This run uses the IHP SG13G2 PDK with a modified .lib file. The gates' delay, capacitance and power values were changed, so the results differ from those of the original IHP SG13G2. The other PDK files (.lef, .gds, wire RC) are unchanged.

File: src/rtl/nms_pkg.sv
// Shared types and constants for the FAST9 NMS peak-detect stage.
// Holds register-file indices, default widths, FSM state enum and result record.
// Imported by nms_peak_detector and nms_result_fifo.
package nms_pkg;

  localparam int         NEIGH_N     = 8;
  localparam logic [3:0] CENTER_IDX  = 4'd8;

  localparam int         SCORE_W_DEF = 8;
  localparam int         ADDR_W_DEF  = 15;

  typedef enum logic {
    COLLECT = 1'b0,
    EVAL    = 1'b1
  } nms_state_t;

  // Result record at the default widths, as seen by the result writer.
  typedef struct packed {
    logic [ADDR_W_DEF-1:0]  addr;
    logic [SCORE_W_DEF-1:0] score;
  } nms_result_t;

endpackage

File: src/rtl/nms_result_fifo.sv
// Purpose: small synchronous FIFO holding surviving corners for the result writer.
// Latency: a push is visible at the head on the next cycle; no combinational bypass.
// Backpressure: pop on pop_rdy && !empty; push into a full FIFO is dropped (drop pulses)
//   unless a pop happens in the same cycle, in which case it is accepted.
// Ports: clock/reset (sync, active-high); push_vld/push_dat; pop_rdy; pop_dat (zero
//   when empty); full, empty, drop status.
module nms_result_fifo
  import nms_pkg::*;
#(
  parameter int W     = ADDR_W_DEF + SCORE_W_DEF,
  parameter int DEPTH = 4
) (
  input  logic         clock,
  input  logic         reset,
  input  logic         push_vld,
  input  logic [W-1:0] push_dat,
  input  logic         pop_rdy,
  output logic [W-1:0] pop_dat,
  output logic         full,
  output logic         empty,
  output logic         drop
);

  localparam int AW = $clog2(DEPTH);

  logic [W-1:0] mem_q [DEPTH];
  logic [W-1:0] mem_d [DEPTH];
  logic [AW:0]  wr_ptr_q, wr_ptr_d;
  logic [AW:0]  rd_ptr_q, rd_ptr_d;
  logic         pop;
  logic         push_acc;

  // Extra pointer MSB distinguishes full from empty when the indices match.
  assign empty    = (wr_ptr_q == rd_ptr_q);
  assign full     = (wr_ptr_q[AW] != rd_ptr_q[AW]) &&
                    (wr_ptr_q[AW-1:0] == rd_ptr_q[AW-1:0]);
  assign pop      = pop_rdy && !empty;
  assign push_acc = push_vld && (!full || pop);
  assign drop     = push_vld && full && !pop;
  assign pop_dat  = empty ? '0 : mem_q[rd_ptr_q[AW-1:0]];

  always_comb begin
    mem_d    = mem_q;
    wr_ptr_d = wr_ptr_q;
    rd_ptr_d = rd_ptr_q;
    if (push_acc) begin
      mem_d[wr_ptr_q[AW-1:0]] = push_dat;
      wr_ptr_d = wr_ptr_q + {{AW{1'b0}}, 1'b1};
    end
    if (pop) begin
      rd_ptr_d = rd_ptr_q + {{AW{1'b0}}, 1'b1};
    end
  end

  always_ff @(posedge clock) begin
    if (reset) begin
      wr_ptr_q <= '0;
      rd_ptr_q <= '0;
    end else begin
      wr_ptr_q <= wr_ptr_d;
      rd_ptr_q <= rd_ptr_d;
    end
  end

  // Storage is not reset; the pointers alone define what is valid.
  always_ff @(posedge clock) begin
    mem_q <= mem_d;
  end

endmodule

File: src/rtl/nms_peak_detector.sv
// Purpose: capture 8 neighbour + centre FAST scores, decide strict local maximum, queue corners.
// Latency: readen edge = cycle 0, EVAL in cycle 1, cornerValid rises in cycle 2 (empty FIFO).
// Backpressure: cornerValid/cornerReady pop; a corner arriving at a full FIFO without a pop is
//   dropped and sets sticky overflow.
// Ports: clock, reset (sync, active-high); regWe/regAddr/scoreIn score writes; readen/refAddr
//   evaluation start; cornerValid/cornerReady/cornerAddr/cornerScore result stream; busy,
//   overflow, protoErr status.
// Build option: define NMS_TIEBREAK_EN for the asymmetric tie-break (>= on neighbours 0-3).
module nms_peak_detector
  import nms_pkg::*;
#(
  parameter int SCORE_W    = SCORE_W_DEF,
  parameter int ADDR_W     = ADDR_W_DEF,
  parameter int FIFO_DEPTH = 4
) (
  input  logic               clock,
  input  logic               reset,
  input  logic               regWe,
  input  logic [3:0]         regAddr,
  input  logic [SCORE_W-1:0] scoreIn,
  input  logic               readen,
  input  logic [ADDR_W-1:0]  refAddr,
  output logic               cornerValid,
  input  logic               cornerReady,
  output logic [ADDR_W-1:0]  cornerAddr,
  output logic [SCORE_W-1:0] cornerScore,
  output logic               busy,
  output logic               overflow,
  output logic               protoErr
);

  localparam int RES_W = ADDR_W + SCORE_W;

  // Score register file: entries 0-7 neighbours, 8 centre. Deliberately not reset.
  logic [SCORE_W-1:0] score_q [NEIGH_N+1];
  logic [SCORE_W-1:0] score_d [NEIGH_N+1];

  nms_state_t         state_q, state_d;
  logic [ADDR_W-1:0]  ctr_addr_q, ctr_addr_d;
  logic               overflow_q, overflow_d;
  logic               proto_err_q, proto_err_d;

  logic               is_corner;
  logic               push_vld;
  logic [RES_W-1:0]   push_dat;
  logic [RES_W-1:0]   head_dat;
  logic               fifo_full;
  logic               fifo_empty;
  logic               fifo_drop;
  logic               unused_fifo_full;

  // Writes are accepted in every state, so a centre write in the readen cycle
  // lands at the same edge that enters EVAL and is what EVAL compares against.
  always_comb begin
    score_d = score_q;
    if (regWe && (regAddr <= CENTER_IDX)) begin
      score_d[regAddr] = scoreIn;
    end
  end

  always_ff @(posedge clock) begin
    score_q <= score_d;
  end

  always_comb begin
    is_corner = (score_q[CENTER_IDX] != '0);
    for (int i = 0; i < NEIGH_N; i++) begin
`ifdef NMS_TIEBREAK_EN
      // Lower half wins ties so an equal-score plateau keeps exactly one corner.
      if (i < NEIGH_N / 2) begin
        if (score_q[CENTER_IDX] < score_q[i]) is_corner = 1'b0;
      end else begin
        if (score_q[CENTER_IDX] <= score_q[i]) is_corner = 1'b0;
      end
`else
      if (score_q[CENTER_IDX] <= score_q[i]) is_corner = 1'b0;
`endif
    end
  end

  always_comb begin
    state_d     = state_q;
    ctr_addr_d  = ctr_addr_q;
    proto_err_d = proto_err_q;
    overflow_d  = overflow_q | fifo_drop;
    push_vld    = 1'b0;
    case (state_q)
      COLLECT: begin
        if (readen) begin
          state_d    = EVAL;
          ctr_addr_d = refAddr;
        end
      end
      EVAL: begin
        state_d  = COLLECT;
        push_vld = is_corner;
        // A second readen before the decision completes is a controller bug.
        if (readen) proto_err_d = 1'b1;
      end
      default: state_d = COLLECT;
    endcase
  end

  always_ff @(posedge clock) begin
    if (reset) begin
      state_q     <= COLLECT;
      ctr_addr_q  <= '0;
      overflow_q  <= 1'b0;
      proto_err_q <= 1'b0;
    end else begin
      state_q     <= state_d;
      ctr_addr_q  <= ctr_addr_d;
      overflow_q  <= overflow_d;
      proto_err_q <= proto_err_d;
    end
  end

  assign push_dat = {ctr_addr_q, score_q[CENTER_IDX]};

  // The FIFO is reset in the same edge as the FSM, so a decision pending in EVAL
  // when reset is asserted never lands in the queue.
  nms_result_fifo #(
    .W     (RES_W),
    .DEPTH (FIFO_DEPTH)
  ) u_fifo (
    .clock    (clock),
    .reset    (reset),
    .push_vld (push_vld),
    .push_dat (push_dat),
    .pop_rdy  (cornerReady),
    .pop_dat  (head_dat),
    .full     (fifo_full),
    .empty    (fifo_empty),
    .drop     (fifo_drop)
  );

  assign unused_fifo_full = fifo_full;

  assign cornerValid = !fifo_empty;
  assign cornerAddr  = head_dat[RES_W-1:SCORE_W];
  assign cornerScore = head_dat[SCORE_W-1:0];
  assign busy        = (state_q == EVAL);
  assign overflow    = overflow_q;
  assign protoErr    = proto_err_q;

endmodule
File: config.mk
export PLATFORM = ihp-sg13g2
export DESIGN_NAME = nms_peak_detector
export DESIGN_NICKNAME = d
export VERILOG_FILES = /design/src/rtl/nms_pkg.sv /design/src/rtl/nms_result_fifo.sv /design/src/rtl/nms_peak_detector.sv
export SDC_FILE = /design/constraint.sdc
export NUM_CORES = 1
export LEC_CHECK = 0
export ABC_AREA = 1
export BUFFER_PORTS_ARGS = -buffer_cell sg13g2_buf_2
export CORE_MARGIN = 17
export CORE_UTILIZATION = 45
export CTS_CLUSTER_DIAMETER = 80
export DETAILED_ROUTE_END_ITERATION = 16
export GPL_TIMING_DRIVEN = 0
export LIB_FILES = /design/modified/sg13g2_stdcell_typ_1p20V_25C.lib
export PLACE_DENSITY = 0.73
export SYNTH_ARGS = -nofsm -noshare
export SYNTH_HDL_FRONTEND = slang
export SYNTH_SLANG_ARGS = --single-unit
File: constraint.sdc
create_clock -name clock -period 1.74 [get_ports clock]
set_input_delay 0.348 -clock clock [delete_from_list [all_inputs] [get_ports clock]]
set_output_delay 0.348 -clock clock [all_outputs]
set_load 0.1 [all_outputs]
File: ihp-sg13g2_excerpts/config.mk
# Some lines of ihp-sg13g2/config.mk
# The design's config.mk overrides what is set with ?=.
export DONT_USE_CELLS += \
sg13g2_lgcp_1 \
sg13g2_sighold \
sg13g2_slgcp_1 \
sg13g2_dfrbp_2
export MIN_ROUTING_LAYER    ?= Metal2
export MAX_ROUTING_LAYER    ?= Metal5
File: ihp-sg13g2_excerpts/tech.lef
# Some lines of ihp-sg13g2/lef/sg13g2_tech.lef
LAYER Metal2
  TYPE ROUTING ;
  DIRECTION VERTICAL ;
  PITCH 0.48 ;
  WIDTH 0.20 ;
END Metal2
LAYER Metal3
  TYPE ROUTING ;
  DIRECTION HORIZONTAL ;
  PITCH 0.42 ;
  WIDTH 0.20 ;
END Metal3
LAYER Metal4
  TYPE ROUTING ;
  DIRECTION VERTICAL ;
  PITCH 0.48 ;
  WIDTH 0.20 ;
END Metal4
LAYER Metal5
  TYPE ROUTING ;
  DIRECTION HORIZONTAL ;
  PITCH 0.42 ;
  WIDTH 0.20 ;
END Metal5
# Some lines of ihp-sg13g2/lef/sg13g2_stdcell.lef
SITE CoreSite
  CLASS CORE ;
  SIZE 0.48 BY 3.78 ;
END CoreSite
File: ihp-sg13g2_excerpts/setRC.tcl
# Some lines of ihp-sg13g2/setRC.tcl
# kohm/um and pF/um, for estimates until the routed wires are extracted.
set_layer_rc -layer Metal2 -resistance 2.53519E-03 -capacitance 1.69121E-04
set_layer_rc -layer Metal3 -resistance 1.54329E-03 -capacitance 1.82832E-04
set_layer_rc -layer Metal4 -resistance 6.31424E-04 -capacitance 1.66454E-04
set_layer_rc -layer Metal5 -resistance 6.84051E-04 -capacitance 8.57431E-05
set_wire_rc -signal -resistance 2.07259E-03 -capacitance 1.73072E-04
set_wire_rc -clock -resistance 2.48603E-03 -capacitance 1.44812E-04
File: ihp-sg13g2_excerpts/modified/cells.lib
/* modified .lib (not the original values) */
/* An excerpt, not the whole library; the values are the modified ones that the flow read. Cells:
   for some kinds of gate, the type with the most instances after synthesis of the first run. Some
   cells of the worst setup path after synthesis of the first run are included. Some of that path's
   arcs have their delay table, with only the index points near the path's slews and loads. Of an
   arc's conditions, only those that set its delay on the path are kept. The other tables are
   samples, cut to their first index points. Everything else is left out. */
/* /design/modified/sg13g2_stdcell_typ_1p20V_25C.lib (modified) */
library (sg13g2_stdcell_typ_1p20V_25C) {
  delay_model : table_lookup;
  capacitive_load_unit (1,pf);
  leakage_power_unit : "1pW";
  time_unit : "1ns";
  voltage_unit : "1V";
  nom_voltage : 1.2;
  power_lut_template (POWER_7x7ds1) {
    variable_1 : input_transition_time;
    variable_2 : total_output_net_capacitance;
  }
  lu_table_template (TIMING_DELAY_7x7ds1) {
    variable_1 : input_net_transition;
    variable_2 : total_output_net_capacitance;
  }
  power_lut_template (passive_POWER_7x1ds1) {
    variable_1 : input_transition_time;
  }
  cell (sg13g2_a21oi_1) {
    area : 9.072;
    cell_leakage_power : 103.029;
    pin (Y) {
      direction : "output";
      function : "!((A1*A2)+B1)";
      timing () {
        related_pin : "A1";
        timing_sense : negative_unate;
        timing_type : combinational;
        cell_rise (TIMING_DELAY_7x7ds1) {
          index_1 ("0.0186, 0.0966, 0.174");
          index_2 ("0.0648, 0.108");
          values ( \
            "0.288175, 0.459779", \
            "0.311033, 0.48304", \
            "0.330825, 0.502829" \
          );
        }
      }
    }
    pin (A1) {
      direction : "input";
      capacitance : 0.00394824;
      rise_capacitance : 0.00391156;
      fall_capacitance : 0.00398492;
    }
    pin (A2) {
      direction : "input";
      capacitance : 0.00399483;
      rise_capacitance : 0.00405552;
      fall_capacitance : 0.00393414;
    }
    pin (B1) {
      direction : "input";
      capacitance : 0.00377056;
      rise_capacitance : 0.00386293;
      fall_capacitance : 0.0036782;
    }
  }
  cell (sg13g2_a22oi_1) {
    area : 10.8486;
    pin (Y) {
      direction : "output";
      function : "!((A1*A2)+(B1*B2))";
      timing () {
        related_pin : "B2";
        timing_sense : negative_unate;
        timing_type : combinational;
        when : "(A1 * !A2)";
        cell_fall (TIMING_DELAY_7x7ds1) {
          index_1 ("0.174, 0.3294, 0.6408");
          index_2 ("0.001, 0.0234, 0.039");
          values ( \
            "0.0511834, 0.142504, 0.189989", \
            "0.0645714, 0.181507, 0.237007", \
            "0.083283, 0.239374, 0.310287" \
          );
        }
      }
    }
    pin (A1) {
      direction : "input";
      capacitance : 0.00406573;
      rise_capacitance : 0.00403555;
      fall_capacitance : 0.00409591;
    }
    pin (A2) {
      direction : "input";
      capacitance : 0.00405535;
      rise_capacitance : 0.00412265;
      fall_capacitance : 0.00398807;
    }
    pin (B1) {
      direction : "input";
      capacitance : 0.00397961;
      rise_capacitance : 0.00415932;
      fall_capacitance : 0.00379992;
    }
    pin (B2) {
      direction : "input";
      capacitance : 0.00395016;
      rise_capacitance : 0.00403321;
      fall_capacitance : 0.00386712;
    }
  }
  cell (sg13g2_and2_1) {
    area : 9.072;
    cell_leakage_power : 111.464;
    pin (X) {
      direction : "output";
      function : "(A*B)";
      timing () {
        related_pin : "A";
        timing_sense : positive_unate;
        timing_type : combinational;
        cell_rise (TIMING_DELAY_7x7ds1) {
          index_1 ("0.0186, 0.0966");
          index_2 ("0.001, 0.0234");
          values ( \
            "0.0437563, 0.0891541", \
            "0.0650016, 0.111042" \
          );
        }
      }
    }
    pin (A) {
      direction : "input";
      capacitance : 0.00259341;
      rise_capacitance : 0.00259526;
      fall_capacitance : 0.00259155;
    }
    pin (B) {
      direction : "input";
      capacitance : 0.00258684;
      rise_capacitance : 0.00264129;
      fall_capacitance : 0.00253239;
    }
  }
  cell (sg13g2_buf_1) {
    area : 7.2576;
    cell_leakage_power : 77.2219;
    pin (X) {
      direction : "output";
      function : "A";
      timing () {
        related_pin : "A";
        timing_sense : positive_unate;
        timing_type : combinational;
        cell_rise (TIMING_DELAY_7x7ds1) {
          index_1 ("0.0186, 0.0966, 0.174");
          index_2 ("0.0234, 0.039, 0.0648, 0.108");
          values ( \
            "0.132612, 0.182725, 0.265442, 0.403614", \
            "0.171612, 0.221806, 0.304393, 0.442778", \
            "0.196396, 0.246494, 0.329221, 0.46742" \
          );
        }
      }
    }
    pin (A) {
      direction : "input";
      capacitance : 0.00251236;
      rise_capacitance : 0.00254493;
      fall_capacitance : 0.0024798;
    }
  }
  cell (sg13g2_buf_4) {
    area : 14.5152;
    pin (X) {
      direction : "output";
      function : "A";
      timing () {
        related_pin : "A";
        timing_sense : positive_unate;
        timing_type : combinational;
        cell_rise (TIMING_DELAY_7x7ds1) {
          index_1 ("0.0186, 0.0966");
          index_2 ("0.001, 0.0936");
          values ( \
            "0.0814921, 0.168443", \
            "0.129446, 0.217757" \
          );
        }
      }
    }
    pin (A) {
      direction : "input";
      capacitance : 0.00410939;
      rise_capacitance : 0.00428371;
      fall_capacitance : 0.00393507;
    }
  }
  cell (sg13g2_dfrbpq_1) {
    area : 48.9888;
    cell_leakage_power : 479.885;
    pin (Q) {
      direction : "output";
      function : "IQ";
      timing () {
        related_pin : "CLK";
        timing_sense : non_unate;
        timing_type : rising_edge;
        cell_rise (TIMING_DELAY_7x7ds1) {
          index_1 ("0.0186, 0.0966");
          index_2 ("0.001, 0.0234");
          values ( \
            "0.146933, 0.208263", \
            "0.18225, 0.24412" \
          );
        }
      }
    }
    pin (CLK) {
      direction : "input";
      capacitance : 0.0026035;
      rise_capacitance : 0.00279119;
      fall_capacitance : 0.00238453;
      internal_power () {
        rise_power (passive_POWER_7x1ds1) {
          index_1 ("0.0186, 0.0966");
          values ( \
            "0.00972118, 0.00938124" \
          );
        }
      }
    }
    pin (D) {
      direction : "input";
      capacitance : 0.00133444;
      rise_capacitance : 0.00132496;
      fall_capacitance : 0.00134394;
    }
    pin (RESET_B) {
      direction : "input";
      capacitance : 0.00478146;
      rise_capacitance : 0.00479079;
      fall_capacitance : 0.00477368;
    }
    ff (IQ,IQN) {
      clear : "RESET_B'";
      clocked_on : "CLK";
      next_state : "D";
    }
  }
  cell (sg13g2_inv_1) {
    area : 5.4432;
    cell_leakage_power : 27.7214;
    pin (Y) {
      direction : "output";
      function : "!(A)";
      timing () {
        related_pin : "A";
        timing_sense : negative_unate;
        timing_type : combinational;
        cell_fall (TIMING_DELAY_7x7ds1) {
          index_1 ("0.0186, 0.0966");
          index_2 ("0.001, 0.0234, 0.039");
          values ( \
            "0.0200826, 0.0728697, 0.107674", \
            "0.040081, 0.119028, 0.157037" \
          );
        }
      }
    }
    pin (A) {
      direction : "input";
      capacitance : 0.00301082;
      rise_capacitance : 0.00306516;
      fall_capacitance : 0.0029565;
    }
  }
  cell (sg13g2_nand2_1) {
    area : 7.2576;
    cell_leakage_power : 37.373;
    pin (Y) {
      direction : "output";
      function : "!(A*B)";
      timing () {
        related_pin : "A";
        timing_sense : negative_unate;
        timing_type : combinational;
        cell_rise (TIMING_DELAY_7x7ds1) {
          index_1 ("0.0186, 0.0966");
          index_2 ("0.001, 0.0234, 0.039");
          values ( \
            "0.0156754, 0.0599336, 0.0897662", \
            "0.0301569, 0.089364, 0.120261" \
          );
        }
      }
      internal_power () {
        related_pin : "B";
        rise_power (POWER_7x7ds1) {
          index_1 ("0.0186, 0.0966, 0.174");
          index_2 ("0.001, 0.0234");
          values ( \
            "0.0028005, 0.00301232", \
            "0.00258148, 0.00281688", \
            "0.00274851, 0.00272835" \
          );
        }
      }
    }
    pin (A) {
      direction : "input";
      capacitance : 0.00380943;
      rise_capacitance : 0.00386448;
      fall_capacitance : 0.00375437;
    }
    pin (B) {
      direction : "input";
      capacitance : 0.00393112;
      rise_capacitance : 0.00408676;
      fall_capacitance : 0.00377546;
    }
  }
  cell (sg13g2_nor2_1) {
    area : 7.2576;
    cell_leakage_power : 50.5833;
    pin (Y) {
      direction : "output";
      function : "!(A+B)";
      timing () {
        related_pin : "A";
        timing_sense : negative_unate;
        timing_type : combinational;
        cell_rise (TIMING_DELAY_7x7ds1) {
          index_1 ("0.0186, 0.0966");
          index_2 ("0.001, 0.0234, 0.039");
          values ( \
            "0.0427869, 0.176375, 0.26795", \
            "0.0669228, 0.208121, 0.300003" \
          );
        }
      }
    }
    pin (A) {
      direction : "input";
      capacitance : 0.00325353;
      rise_capacitance : 0.00322303;
      fall_capacitance : 0.00328402;
    }
    pin (B) {
      direction : "input";
      capacitance : 0.00312339;
      rise_capacitance : 0.00320226;
      fall_capacitance : 0.00304451;
    }
  }
  cell (sg13g2_o21ai_1) {
    area : 9.072;
    cell_leakage_power : 60.7872;
    pin (Y) {
      direction : "output";
      function : "!((A1+A2)*B1)";
      timing () {
        related_pin : "A1";
        timing_sense : negative_unate;
        timing_type : combinational;
        cell_rise (TIMING_DELAY_7x7ds1) {
          index_1 ("0.0186, 0.0966, 0.174");
          index_2 ("0.001, 0.0234, 0.039");
          values ( \
            "0.0574837, 0.192319, 0.284646", \
            "0.0819995, 0.220188, 0.312758", \
            "0.0979402, 0.244038, 0.336947" \
          );
        }
      }
      internal_power () {
        related_pin : "B1";
        rise_power (POWER_7x7ds1) {
          index_1 ("0.0186, 0.0966, 0.174");
          index_2 ("0.001, 0.0234, 0.039");
          values ( \
            "0.00257195, 0.00335189, 0.00334031", \
            "0.00233903, 0.00299344, 0.00305262", \
            "0.00256422, 0.00277375, 0.00298083" \
          );
        }
      }
    }
    pin (A1) {
      direction : "input";
      capacitance : 0.00387728;
      rise_capacitance : 0.00398381;
      fall_capacitance : 0.00377076;
    }
    pin (A2) {
      direction : "input";
      capacitance : 0.00384169;
      rise_capacitance : 0.00405667;
      fall_capacitance : 0.00362671;
    }
    pin (B1) {
      direction : "input";
      capacitance : 0.00369107;
      rise_capacitance : 0.00379456;
      fall_capacitance : 0.00358759;
    }
  }
  cell (sg13g2_tiehi) {
    area : 7.2576;
    cell_leakage_power : 54.5821;
    pin (L_HI) {
      direction : "output";
      function : "1";
    }
  }
  cell (sg13g2_xnor2_1) {
    area : 14.5152;
    cell_leakage_power : 151.918;
    pin (Y) {
      direction : "output";
      function : "!(A^B)";
      timing () {
        related_pin : "A";
        timing_sense : non_unate;
        timing_type : combinational;
        cell_rise (TIMING_DELAY_7x7ds1) {
          index_1 ("0.0186, 0.0966, 0.174");
          index_2 ("0.001, 0.0234");
          values ( \
            "0.0446048, 0.15286", \
            "0.067189, 0.179238", \
            "0.0812187, 0.202021" \
          );
        }
      }
    }
    pin (A) {
      direction : "input";
      capacitance : 0.00725211;
      rise_capacitance : 0.00729492;
      fall_capacitance : 0.00720929;
    }
    pin (B) {
      direction : "input";
      capacitance : 0.00656392;
      rise_capacitance : 0.0065914;
      fall_capacitance : 0.00653644;
    }
  }
}
# results with the modified .lib
* Cells and area after synthesis of the first run, for the excerpt's cell types
Cells by type:
- nand2_1 | number 429, total area 3113.5 sq um
- dfrbpq_1 | number 188, total area 9209.9 sq um
- o21ai_1 | number 97, total area 880.0 sq um
- inv_1 | number 58, total area 315.7 sq um
- a21oi_1 | number 57, total area 517.1 sq um
- buf_1 | number 38, total area 275.8 sq um
- nor2_1 | number 36, total area 261.3 sq um
- a22oi_1 | number 29, total area 314.6 sq um
- and2_1 | number 21, total area 190.5 sq um
- xnor2_1 | number 11, total area 159.7 sq um
- buf_4 | number 5, total area 72.6 sq um
- tiehi | number 1, total area 7.3 sq um
- types not in the excerpt (18) | number 298, total area 3434.7 sq um
- total | number 1268, total area 18752.5 sq um

* Slew, load and delay along the worst setup path after synthesis of the first run
OpenSTA, ideal clock, no wires.
Launch: path kind register to output, clock arrival at the launching flip-flop 0.0000 ns
Arc by arc:
- dfrbpq_1 | pins CLK -> Q, edges rise -> rise, input transition 0.0000 ns, fanout 1, load capacitance 0.0043 pF, arc delay 0.1475 ns
- buf_4 | pins A -> X, edges rise -> rise, input transition 0.0280 ns, fanout 10, load capacitance 0.0387 pF, arc delay 0.1227 ns
- inv_1 | pins A -> Y, edges rise -> fall, input transition 0.0635 ns, fanout 6, load capacitance 0.0198 pF, arc delay 0.0884 ns
- nor2_1 | pins A -> Y, edges fall -> rise, input transition 0.0733 ns, fanout 1, load capacitance 0.0025 pF, arc delay 0.0693 ns
- buf_1 | pins A -> X, edges rise -> rise, input transition 0.0550 ns, fanout 8, load capacitance 0.0294 pF, arc delay 0.1700 ns
- buf_1 | pins A -> X, edges rise -> rise, input transition 0.1470 ns, fanout 10, load capacitance 0.0403 pF, arc delay 0.2422 ns
- a22oi_1 | pins B2 -> Y, edges rise -> fall, input transition 0.1983 ns, fanout 1, load capacitance 0.0040 pF, arc delay 0.0660 ns
- a21oi_1 | pins A1 -> Y, edges fall -> rise, input transition 0.0582 ns, fanout 1, load capacitance 0.1000 pF, arc delay 0.4398 ns
At the end point: arrival time 1.3458 ns, required time 1.3920 ns, slack 0.0462 ns

# results with the modified .lib
==> results.md, run 1 <==
- In the final design database the tool counted 1734 nets.
- The total global-route track usage is 0.106.
- The final hold violation count came to 0.
- The iteration-0 DRC count of the detailed router is 926.
- The library cell used most frequently in the layout, excluding fill and tap cells, is sg13g2_nand2_1.
- In the finished design, the share of the clock period the worst path needs comes to 1.09.
- The placed cell area is 21200 um2.
- The clock net sink count is 188.
- The core area is 40800 um2.
- The remaining global-route overflow is 0.
- The sequential-to-total area share from yosys stat is 0.491.
- The worst setup path is launched from a flop.
- The flip-flop and latch count after synthesis is 188.
- Averaged over all synthesized cells, the footprint is 14.8 um2.
- In this run the top signal layer used is Metal5.
- The tool flagged a number of max-cap violations equal to 0.
- The remaining max-slew budget at the tightest pin is 0.842.
- The worst min-delay path class is in2reg.
- The number of slew-limit violations in the final report is 0.
- Dividing total power by cell area gives a power density of 488 nW/um2.
- The die covers 56700 um2.
- The analysis attributes to cell leakage a power of 1.02 uW.
- The number of buffer cells added on primary ports is 57.
- After detailed routing, the Metal3 layer carries 19300 um of wire.
- The count of cell types in the netlist is 30.
- At the worst endpoint, the arrival time is 1.54 ns.
- The number of inserted diodes is 0.
- The proportion of synthesized area in mux cells is 0.
- The cell depth of the worst flop-to-flop path is 20.
- Walking the worst path, the cells encountered are buf_16 -> nor2_2 -> buf_2 -> buf_8 -> a22oi_1 -> a21oi_2 -> buf_8.
- The largest fanout on the critical path is 8.
- The first global-routing pass estimated 68500 um of wire.
- The cell accounting for the most synthesized area is sg13g2_dfrbpq_1.
- The latest clock arrival within the worst-skew pair is 0.47 ns.
- Detailed placement ended at an HPWL of 33800 um.
- By area, the combinational part of the netlist is dominated by simple AND/OR/NAND/NOR gates.
- TritonCTS created 49 clock buffers.
- The total negative slack for setup checks is -2.53 ns.
- The fraction of the mapped netlist area in compound gates came to 0.0921.
- TritonCTS built the clock tree.
- The layout overhead on the synthesized area is 38.2%.
- The total vias in the final route is 10300.
- Ranked by total cell area, the synthesized netlist is headed by sg13g2_dfrbpq_1 49%, sg13g2_nand2_1 17%, sg13g2_o21ai_1 4.7%, sg13g2_nand2b_1 4.5%, sg13g2_nand4_1 3.1%.
- For this run, the slowest stage of the critical path takes 0.21 ns.
- The gate count of the mapped netlist is 1268.
- Setup repair after global routing could not meet its margin everywhere.
- The share of the core filled with cells in the final layout is 0.636.
- The final critical-path setup slack is -0.151 ns.
- VDD sags by at most 7.01 mV.
- 59 I/O pins were placed.
- The final RePlAce weighted congestion is 0.488.
- The share of synthesized area in the top cell type comes to 0.491.
- The checks that failed: fanout limit, setup timing.
- In this run the deepest clock path goes through 3 buffers.
- The data required time of the worst path is 1.39 ns.
- The initial core utilization is 0.460.
- The share of the synthesized netlist area taken by xor and xnor gates is 0.00929.
- After detailed routing, the number of remaining DRC violations is 0.
- Once layout is done, the placed cells without fillers occupy 25900 um2.
- The number of vias per cell after detailed routing is 6.07.
- Tap insertion was completed with 0 tapcells.
- The highest attainable clock frequency is 529 MHz.
- The max-fanout violation count is 1.
- After detailed routing, the average wire length per cell comes to 29.6 um.
- The combined area of all synthesized cells is 18800 um2.
- The wire length after detailed routing is 50400 um.
- Of the total synthesized cell area, the portion taken by AND, OR, NAND and NOR gates is 0.321.
- The post-route clock skew is 0.0206 ns.
- On the critical path the largest part of the delay comes from buffers and inverters.
- The total of endpoints with negative setup slack in the final report is 53.
- The critical path's slowest cell is sg13g2_dfrbpq_2.
- The floorplan has 53 rows.
- The critical path capture point type is an output pin.
- The critical setup path kind is reg2out.
- Hold is met by 0.0768 ns.
- The flow ran to the end, but the final reports show violations.
- The actual transition at the worst max-transition pin is 0.396 ns.
- The critical path depth in cells is 7.
- Among the stages of the critical path, the cell type that occurs most often is sg13g2_buf_8.
- The post-CTS clock slew at the launch and capture registers of the worst setup and hold paths is 0.04 ns.
- Counting instances, the worst hold path has a depth of 3.
- The total length of routed Metal4 wires is 5360 um.
- The largest net degree at the start of global routing is 17.
- Of the cells placed in the final design, the portion with a size suffix greater than 1 is 0.212.
- The die is 238 um tall.
- In this run the number of H-tree levels came out at 5.
- The horizontal die dimension is 238 um.
- In the layout the commonest cells are 384 x sg13g2_nand2_1, 188 x sg13g2_tiehi, 183 x sg13g2_dfrbpq_1, 102 x sg13g2_buf_1, 99 x sg13g2_buf_8.
- Before antenna repair, the detailed router went through 5 iterations.
- The detailed router put a total of 25600 um of wire on Metal2.
- The yosys synthesis warning count is 1.
- The count of buffer and inverter cells on the critical path is 4.
- The number of hold buffers added after cts is 0.
- The post-route minimum period is 1.89 ns.
- The via count of the first global-routing pass is 9478.
- In this run the clock root is driven by a sg13g2_buf_8.
- The count of nets left with antenna violations after detail routing is 0.
- The number of antenna violations at the first check in global routing came to 0.
-- Yosys cell counts --
| master | number |
|---|---|
| sg13g2_nand2_1 | 429 |
| sg13g2_a22oi_1 | 29 |
| sg13g2_nor2_2 | 9 |
| sg13g2_buf_8 | 18 |
| sg13g2_a221oi_1 | 1 |
| sg13g2_nand2_2 | 26 |
| sg13g2_nand2b_1 | 94 |
| sg13g2_inv_4 | 5 |
| sg13g2_nand2b_2 | 4 |
| sg13g2_nor2_1 | 36 |
| sg13g2_buf_2 | 13 |
| sg13g2_xnor2_1 | 11 |
| sg13g2_inv_8 | 1 |
| sg13g2_buf_4 | 5 |
| sg13g2_and2_1 | 21 |
| sg13g2_buf_16 | 7 |
| sg13g2_xor2_1 | 1 |
| sg13g2_inv_1 | 58 |
| sg13g2_nor3_1 | 3 |
| sg13g2_nand3_1 | 56 |
| sg13g2_nand4_1 | 53 |
| sg13g2_nor2b_1 | 1 |
| sg13g2_and3_1 | 2 |
| sg13g2_dfrbpq_1 | 188 |
| sg13g2_a21oi_1 | 57 |
| sg13g2_buf_1 | 38 |
| sg13g2_o21ai_1 | 97 |
| sg13g2_tiehi | 1 |
| sg13g2_nand3b_1 | 1 |
| sg13g2_inv_2 | 3 |
-- area by class of cell --
class | count | area (um2)
Fill cell | 1906 | 14900
Sequential cell | 188 | 9220
Multi-Input combinational cell | 931 | 8240
Timing Repair Buffer | 202 | 3550
Buffer | 75 | 1560
Clock buffer | 53 | 1540
Tie cell | 188 | 1360
Inverter | 67 | 446
-- logic make-up (layout without fill, tap and decap cells) --
family	after synthesis	after routing
other	1	188
AOI/OAI and AO/OA	184	184
xor gates and xnor gates	12	12
DFF	188	188
buffers and inverters	148	397
and+or+nand+nor	735	735
-- worst register-to-register path: stages (launching register included) --
cell,delay (ns)
sg13g2_dfrbpq_1,0.18
sg13g2_buf_8,0.12
sg13g2_inv_4,0.07
sg13g2_nand2_1,0.03
sg13g2_and2_1,0.07
sg13g2_nand2_1,0.05
sg13g2_nor2_2,0.11
sg13g2_nand2_2,0.05
sg13g2_nand2_2,0.03
sg13g2_nand2_2,0.04
sg13g2_nor2_2,0.06
sg13g2_nand3_1,0.10
sg13g2_nor2_2,0.10
sg13g2_buf_8,0.11
sg13g2_buf_16,0.09
sg13g2_buf_16,0.09
sg13g2_buf_16,0.08
sg13g2_buf_16,0.08
sg13g2_buf_1,0.10
sg13g2_nand4_1,0.09
sg13g2_nand2_1,0.04
-- path summary, 6_finish.rpt --
path                            slack, ns                             from                         end
worst max-delay path                -0.15  u_fifo.rd_ptr_q[0]$_SDFFE_PP0P_              cornerScore[2]
worst min-delay path                 0.08                           readen       protoErr$_SDFFE_PP0P_
worst max register to register      -0.04            push_dat[6]$_DFFE_PP_  u_fifo.mem_q[86]$_DFFE_PP_
worst min register to register       0.25            protoErr$_SDFFE_PP0P_       protoErr$_SDFFE_PP0P_
-- through the flow --
stage	instances	setup WS, ns	power (uW)
after floorplan	1455	0.0462	7430
after global placement	1512	-0.217	7790
after detailed placement	1587	-0.914	7920
after CTS	1676	-0.0882	12600
after global routing	1704	-0.255	13100
final	1704	-0.151	12600
-- repair_timing --
action	in CTS	in global routing
setup buffers	40	33
setup endpoints to repair	120	110
pin swaps	21	28
gates resized for setup	226	143
hold endpoints to repair	0	0
cloned	0	0
-- metal layers --
metal / up-vias / track usage
Metal1: 4964 / -
Metal2: 4751 / 0.276
Metal3: 617 / 0.152
Metal4: 9 / 0.00913
Metal5: - / 0
-- where the power goes --
group / total [uW] / switching (uW) / internal (uW)
registers: 5830 / 254 / 5570
logic: 2390 / 1210 / 1190
clock network: 4420 / 1440 / 2980
-- flip-flops by register name, indices dropped and copies added, names as in the netlist --
name and flops:
u_fifo.mem_q 92, score_q 64, ctr_addr_q 15, push_dat 8
u_fifo.rd_ptr_q 3, u_fifo.wr_ptr_q 3, busy 1, overflow 1
protoErr 1
(Power assumes the default switching activity.)
==> run 2: changes to the inputs <==
--- a/config.mk
+++ b/config.mk
@@ -7,6 +7,7 @@
 export LEC_CHECK = 0
 export ABC_AREA = 1
 export BUFFER_PORTS_ARGS = -buffer_cell sg13g2_buf_2
+export CORE_ASPECT_RATIO = 0.75
 export CORE_MARGIN = 17
 export CORE_UTILIZATION = 45
 export CTS_CLUSTER_DIAMETER = 80
# results with the modified .lib
==> results.md, run 2 (synthesis results as in run 1) <==
- The run finished, with violations left.
- The checks that failed: fanout limit, setup timing.
- The largest net degree at the start of global routing is 17.
- The static leakage is 1.03 uW.
- The final instance count without filler cells is 1708.
- The horizontal die dimension is 270 um.
- The cell sitting at the root of the clock tree is a sg13g2_buf_8.
- Of all nets on the critical path, the largest fanout is 8.
- The critical path in this run is classified as reg2out.
- The total of endpoints with negative setup slack in the final report is 41.
- The HPWL after detailed placement is 34500 um.
- The final critical-path setup slack is -0.100 ns.
- The first-pass GRT wire length is 69700 um.
- The top cell types in the final layout, fill and taps aside, are 387 x sg13g2_nand2_1, 188 x sg13g2_tiehi, 182 x sg13g2_dfrbpq_1, 105 x sg13g2_buf_8, 103 x sg13g2_buf_1.
- The number of buffer cells added on primary ports is 57.
- The total length of routed Metal4 wires is 2320 um.
- The number of nets at the end of the flow is 1738.
- The via count of the first global-routing pass is 9766.
- TritonCTS built the clock tree.
- The count of nets left with antenna violations after detail routing is 0.
- Based on the critical path, the design can be clocked at up to 543 MHz.
- The total vias in the final route is 9952.
- The data required time of the worst path is 1.39 ns.
- In the finished design, the share of the clock period the worst path needs comes to 1.06.
- The height of the die is 211 um.
- Counting along the longest clock path gives a buffer depth of 3.
- The number of tap instances is 0.
- The core area is 40900 um2.
- The layout overhead on the synthesized area is 37.3%.
- The register with the most flip-flops in the final layout is u_fifo.mem_q.
- The max-fanout violation count is 1.
- IR analysis of the VDD net gives a maximum drop of 17.2 mV.
- For this design, the sink count on the clock tree is 188.
- The actual transition at the worst max-transition pin is 0.367 ns.
- The die covers 56900 um2.
- The most frequent cell on the critical path is sg13g2_buf_8.
- The iteration-0 DRC count of the detailed router is 657.
- The number of inserted diodes is 0.
- The post-CTS clock slew at the launch and capture registers of the worst setup and hold paths is 0.03 ns.
- The total routed wire length on the Metal2 layer is 22900 um.
- Dividing the detail-routed via count by the number of cells gives 5.83.
- The post-route minimum period is 1.84 ns.
- The critical path capture point type is an output pin.
- The tool flagged a number of max-cap violations equal to 0.
- The share of the core filled with cells in the final layout is 0.630.
- The critical path's slowest cell is sg13g2_dfrbpq_2.
- In this run the number of H-tree levels came out at 5.
- The placement row count is 46.
- After detailed routing, the average wire length per cell comes to 28.7 um.
- In this run the tightest slew margin relative to its limit is 0.854.
- With fillers left out, the area of the finished cells amounts to 25700 um2.
- Counting the buffers created by CTS gives 49.
- The initial core utilization is 0.459.
- In the routed design, unresolved DRC markers number 0.
- After filler insertion, the fill cell instance count of the layout stands at 1950.
- The total global-route track usage is 0.107.
- The wire length on Metal3 is 23700 um.
- The final hold violation count is 0.
- In this run, placement finished with an instance count of 1587.
- The number of antenna violations at the first check in global routing came to 0.
- The number of slew-limit violations in the final report is 0.
- The biggest cell delay along the critical path is 0.20 ns.
- Clock latency on the worst-skew pair, taken at its later pin, is 0.46 ns.
- The clock arrives with 0.0166 ns of skew.
- The critical path arrival is 1.49 ns.
- The largest registers in the layout are u_fifo.mem_q: 92 flops, score_q: 64 flops, ctr_addr_q: 15 flops.
- Summed over all layers, the routed wires come to 48900 um.
- The remaining global-route overflow is 0.
- The worst setup path is launched from a flop.
- 59 I/O pins were placed.
- The first detailed-routing pass ran for 4 iterations.
- In the final layout, the share of cells above drive strength 1 is 0.213.
- The number of flip-flops in the largest register is 92.
- The signal on the critical path passes through buf_16 -> inv_8 -> buf_1 -> buf_8 -> buf_8 -> nand2b_1 -> nand3_1 -> a21oi_2 -> buf_8.
- On the critical path the largest part of the delay comes from buffers and inverters.
- The worst min-delay path class is in2reg.
- Setup repair after global routing could not meet its margin everywhere.
- The placed cell area is 21200 um2.
- For this design the ratio of total power to cell area is 492 nW/um2.
- The count of buffer and inverter cells on the critical path is 6.
- The library cell used most frequently in the layout, excluding fill and tap cells, is sg13g2_nand2_1.
- The final RePlAce weighted congestion is 0.473.
## run 2: tightest hold or removal path: stages
cell            delay (ns)
sg13g2_buf_2          0.07
sg13g2_a21oi_1        0.05
sg13g2_nor2_1         0.03
## run 2: power by group
part	internal (uW)	switching, uW
Sequential	5570	252
Combinational	1200	1240
Clock	2980	1430
Total	9750	2930
## run 2: what timing repair did
action / 4_1_cts / 5_1_grt
setup buffers: 37 / 42
hold buffers: 0 / 0
pin swaps: 20 / 31
endpoints found under the setup margin: 120 / 110
resized for setup: 223 / 150
endpoints found under the hold margin: 0 / 0
## run 2: path summary, 6_finish.rpt
kind,start,cells after the start,end,slack (ns)
worst max-delay path,u_fifo.rd_ptr_q[0]$_SDFFE_PP0P_,9,cornerScore[3],-0.10
worst min-delay path,readen,3,protoErr$_SDFFE_PP0P_,0.07
worst max register to register,push_dat[2]$_DFFE_PP_,20,u_fifo.mem_q[15]$_DFFE_PP_,-0.03
worst min register to register,u_fifo.mem_q[68]$_DFFE_PP_,2,u_fifo.mem_q[68]$_DFFE_PP_,0.25
## run 2: through the flow
step | hold slack (ns) | setup WS (ns) | setup TNS (ns) | power, uW
global route | 0.0313 | -0.181 | -8.60 | 13100
global placement | 0.239 | -0.252 | -3.74 | 7800
CTS | 0.0437 | -0.0937 | -1.60 | 12500
finish | 0.0720 | -0.100 | -1.84 | 12700
detailed placement | 0.243 | -0.813 | -61.27 | 7930
floorplan | 0.233 | 0.0462 | 0 | 7430
## run 2: cell type report
type / instances / area [um2] / area share
plain buffers: 72 / 1500 / 0.0581
repair buffers: 209 / 3450 / 0.134
tie cells: 188 / 1360 / 0.0530
multi-input cells: 931 / 8220 / 0.319
clock buffers: 53 / 1540 / 0.0598
inverters: 67 / 448 / 0.0174
flip-flops and latches: 188 / 9220 / 0.358
## run 2: layer usage
layer   GRT usage  share of wire  vias to the layer above
Metal5          0        0.00082                        -
Metal4    0.00242          0.047                        6
Metal3      0.196           0.48                      371
Metal2      0.233           0.47                     4611
Metal1          -              -                     4964
==> run 3: changes to the inputs <==
--- a/config.mk
+++ b/config.mk
@@ -12,9 +12,9 @@
 export CORE_UTILIZATION = 45
 export CTS_CLUSTER_DIAMETER = 80
 export DETAILED_ROUTE_END_ITERATION = 16
-export GPL_TIMING_DRIVEN = 0
 export LIB_FILES = /design/modified/sg13g2_stdcell_typ_1p20V_25C.lib
 export PLACE_DENSITY = 0.73
+export SETUP_SLACK_MARGIN = 0.3
 export SYNTH_ARGS = -nofsm -noshare
 export SYNTH_HDL_FRONTEND = slang
 export SYNTH_SLANG_ARGS = --single-unit
# results with the modified .lib
==> results.md, run 3 (synthesis results as in run 1) <==
- The kind of start point of the critical path is a flop.
- In this run the static leakage power is 1.03 uW.
- The number of vias per cell after detailed routing is 5.65.
- The largest individual stage delay along the critical path comes from the cell sg13g2_dfrbpq_2.
- The register with the most flip-flops in the layout has 92 of them.
- The worst min-delay path class is in2reg.
- The number of instances on the worst hold path is 3.
- The post-route clock skew is 0.00965 ns.
- The number of antenna violations at the first check in global routing is 0.
- The die is 270 um wide.
- The critical path depth in cells is 7.
- The most frequent cell on the critical path is sg13g2_buf_8.
- Along the worst path, the maximum fanout reaches 7.
- The tool flagged a number of max-cap violations equal to 0.
- The cell family contributing the most delay on the critical path is buffers and inverters.
- Counting flops per register, the top entry is u_fifo.mem_q.
- The library cells used most frequently in the layout, excluding fill and tap cells, are 317 x sg13g2_nand2_1, 188 x sg13g2_tiehi, 176 x sg13g2_dfrbpq_1, 138 x sg13g2_nand2_2, 97 x sg13g2_o21ai_1.
- The final layout contains routed wiring with a total length of 42000 um.
- The placement row count is 46.
- The core area is 40900 um2.
- The first global-routing pass estimated 64600 um of wire.
- The first routing iteration left 549 violations.
- Leaving out fill and tap cells, the most frequent cell in the layout is sg13g2_nand2_1.
- The via count of the first global-routing pass is 9709.
- Subtracting the final worst setup slack from the clock period gives 1.74 ns.
- After routing the design area is 25300 um2.
- Setup repair after global routing could not meet its margin everywhere.
- The remaining max-slew budget at the tightest pin is 0.880.
- The number of slew-limit violations in the final report came to 0.
- The flow ran to the end, but the final reports show violations.
- The fraction of final layout cells sized beyond drive strength 1 is 0.242.
- In the routed design, unresolved DRC markers number 0.
- The clock net sink count is 188.
- The final worst-path cycle share is 0.998.
- Together, buffers and inverters on the worst path number 3.
- The largest net degree at the start of global routing is 17.
- The placed cell area is 21300 um2.
- The critical path in this run is classified as reg2out.
- The number of inserted diodes is 0.
- The final layout contains 1694 nets.
- The final hold violation count is 0.
- The detail route stage leaves a number of antenna-violating nets equal to 0.
- TritonCTS built the clock tree.
- Dividing the detail-routed wire length by the instance count gives 25.3 um.
- The checks that failed: fanout limit.
- The biggest cell delay along the critical path is 0.23 ns.
- The max-fanout violation count is 1.
- Setup violations remaining at the end of the flow were counted as 0.
- The power density normalized to cell area is 483 nW/um2.
- The maximum resistive drop on vdd is 10.5 mV.
- In the final layout, the registers with the most flip-flops are u_fifo.mem_q: 92 flops, score_q: 64 flops, ctr_addr_q: 15 flops.
- The final RePlAce weighted congestion is 0.474.
- The total vias in the final route is 9409.
- The latest clock arrival within the worst-skew pair is 0.46 ns.
- The height of the die is 211 um.
- The HPWL after detailed placement is 29400 um.
- The total clock buffers created by CTS is 49.
- The critical path arrival is 1.39 ns.
- The share of the core filled with cells in the final layout is 0.619.
- The actual transition at the worst max-transition pin is 0.300 ns.
- The number of tap instances is 0.
- The die covers 56900 um2.
- The critical path capture point type is an output pin.
- Counting cells, the worst reg-to-reg path comes to 18.
- The final critical-path setup slack is 0.00391 ns.
- The largest buffer count on any clock path is 3.
- Clock-pin slew was measured on the worst setup and hold paths at 0.03 ns.
- Data on the critical path is required at its endpoint by 1.39 ns.
- The H-tree was split into 5 levels.
- Before antenna repair, the detailed router went through 5 iterations.
- Clock tree synthesis selected as its root buffer the cell sg13g2_buf_8.
- The final hold slack is 0.0883 ns.
- Hold repair after CTS inserted 0 buffers.
- Input and output buffers added on the ports amount to 58.
- Derived from the worst setup path, the maximum achievable clock frequency is 576 MHz.
- Across every metal layer, demand over resource in global routing totals 0.0955.
- From synthesis to final layout, the design area changed by 35.1%.
- Before CTS, the worst setup slack after placement is 0.0476 ns.
- Walking the worst path, the cells encountered are xnor2_1 -> nand2_1 -> nor2_2 -> buf_8 -> buf_1 -> a21oi_2 -> buf_8.
- The top-level I/O count is 59.
- The remaining global-route overflow is 0.
- The initial utilization of the core area, before any placement, comes to 0.459.
==> run 3: changes by cell type in the layout (fill, tap and decap cells not counted), moves of 5 or more <==
| cell | before | now |
|---|---|---|
| sg13g2_dfrbpq_1 | 182 | 176 |
| sg13g2_nand2_2 | 68 | 138 |
| sg13g2_nand2_1 | 387 | 317 |
| sg13g2_buf_8 | 105 | 77 |
| sg13g2_dfrbpq_2 | 6 | 12 |
| sg13g2_buf_1 | 103 | 92 |
| sg13g2_buf_2 | 59 | 54 |
==> run 3: layer usage <==
layer	routed length (um)	GRT usage	vias to the layer above	part of all wire
Metal1	-	-	4880	-
Metal5	5	0	-	0.00012
Metal3	19600	0.168	280	0.47
Metal4	1560	0.000680	2	0.037
Metal2	20900	0.217	4247	0.50
==> run 3: area by class of cell <==
cell class / count / area (um2)
fillers: 2022 / 15600
flip-flops and latches: 188 / 9230
multi-input cells: 931 / 8470
repair buffers: 237 / 4260
clock buffers: 53 / 1540
tie cells: 188 / 1360
inverters: 67 / 466
==> run 3: tightest hold or removal path, stage by stage <==
cell	delay [ns]
sg13g2_buf_2	0.08
sg13g2_a21oi_1	0.06
sg13g2_nor2_1	0.03
==> run 3: where the power goes <==
part	switching, uW	internal (uW)
sequential	280	5580
combinational	1070	920
clock	1420	2980
total	2760	9480
==> run 3: per-stage QoR <==
step / instances / power (uW) / TNS (ns)
floorplan: 1455 / 7430 / 0
global placement: 1572 / 7630 / 0
detailed placement: 1572 / 7680 / 0
CTS: 1652 / 12200 / -0.00532
global route: 1664 / 12700 / -2.20
finish: 1664 / 12200 / 0
==> run 3: timing repair <==
action,CTS,global route
setup buffers,27,12
endpoints found under the setup margin,119,120
pin swaps,15,10
gates resized for setup,274,42
==> run 3: worst paths after layout <==
kind | startpoint | to | slack, ns
worst min-delay path | readen | protoErr$_SDFFE_PP0P_ | 0.09
worst min register to register | u_fifo.mem_q[51]$_DFFE_PP_ | u_fifo.mem_q[51]$_DFFE_PP_ | 0.26
worst max-delay path | u_fifo.rd_ptr_q[0]$_SDFFE_PP0P_ | cornerAddr[4] | 0.004
worst max register to register | push_dat[4]$_DFFE_PP_ | u_fifo.mem_q[88]$_DFFE_PP_ | 0.05
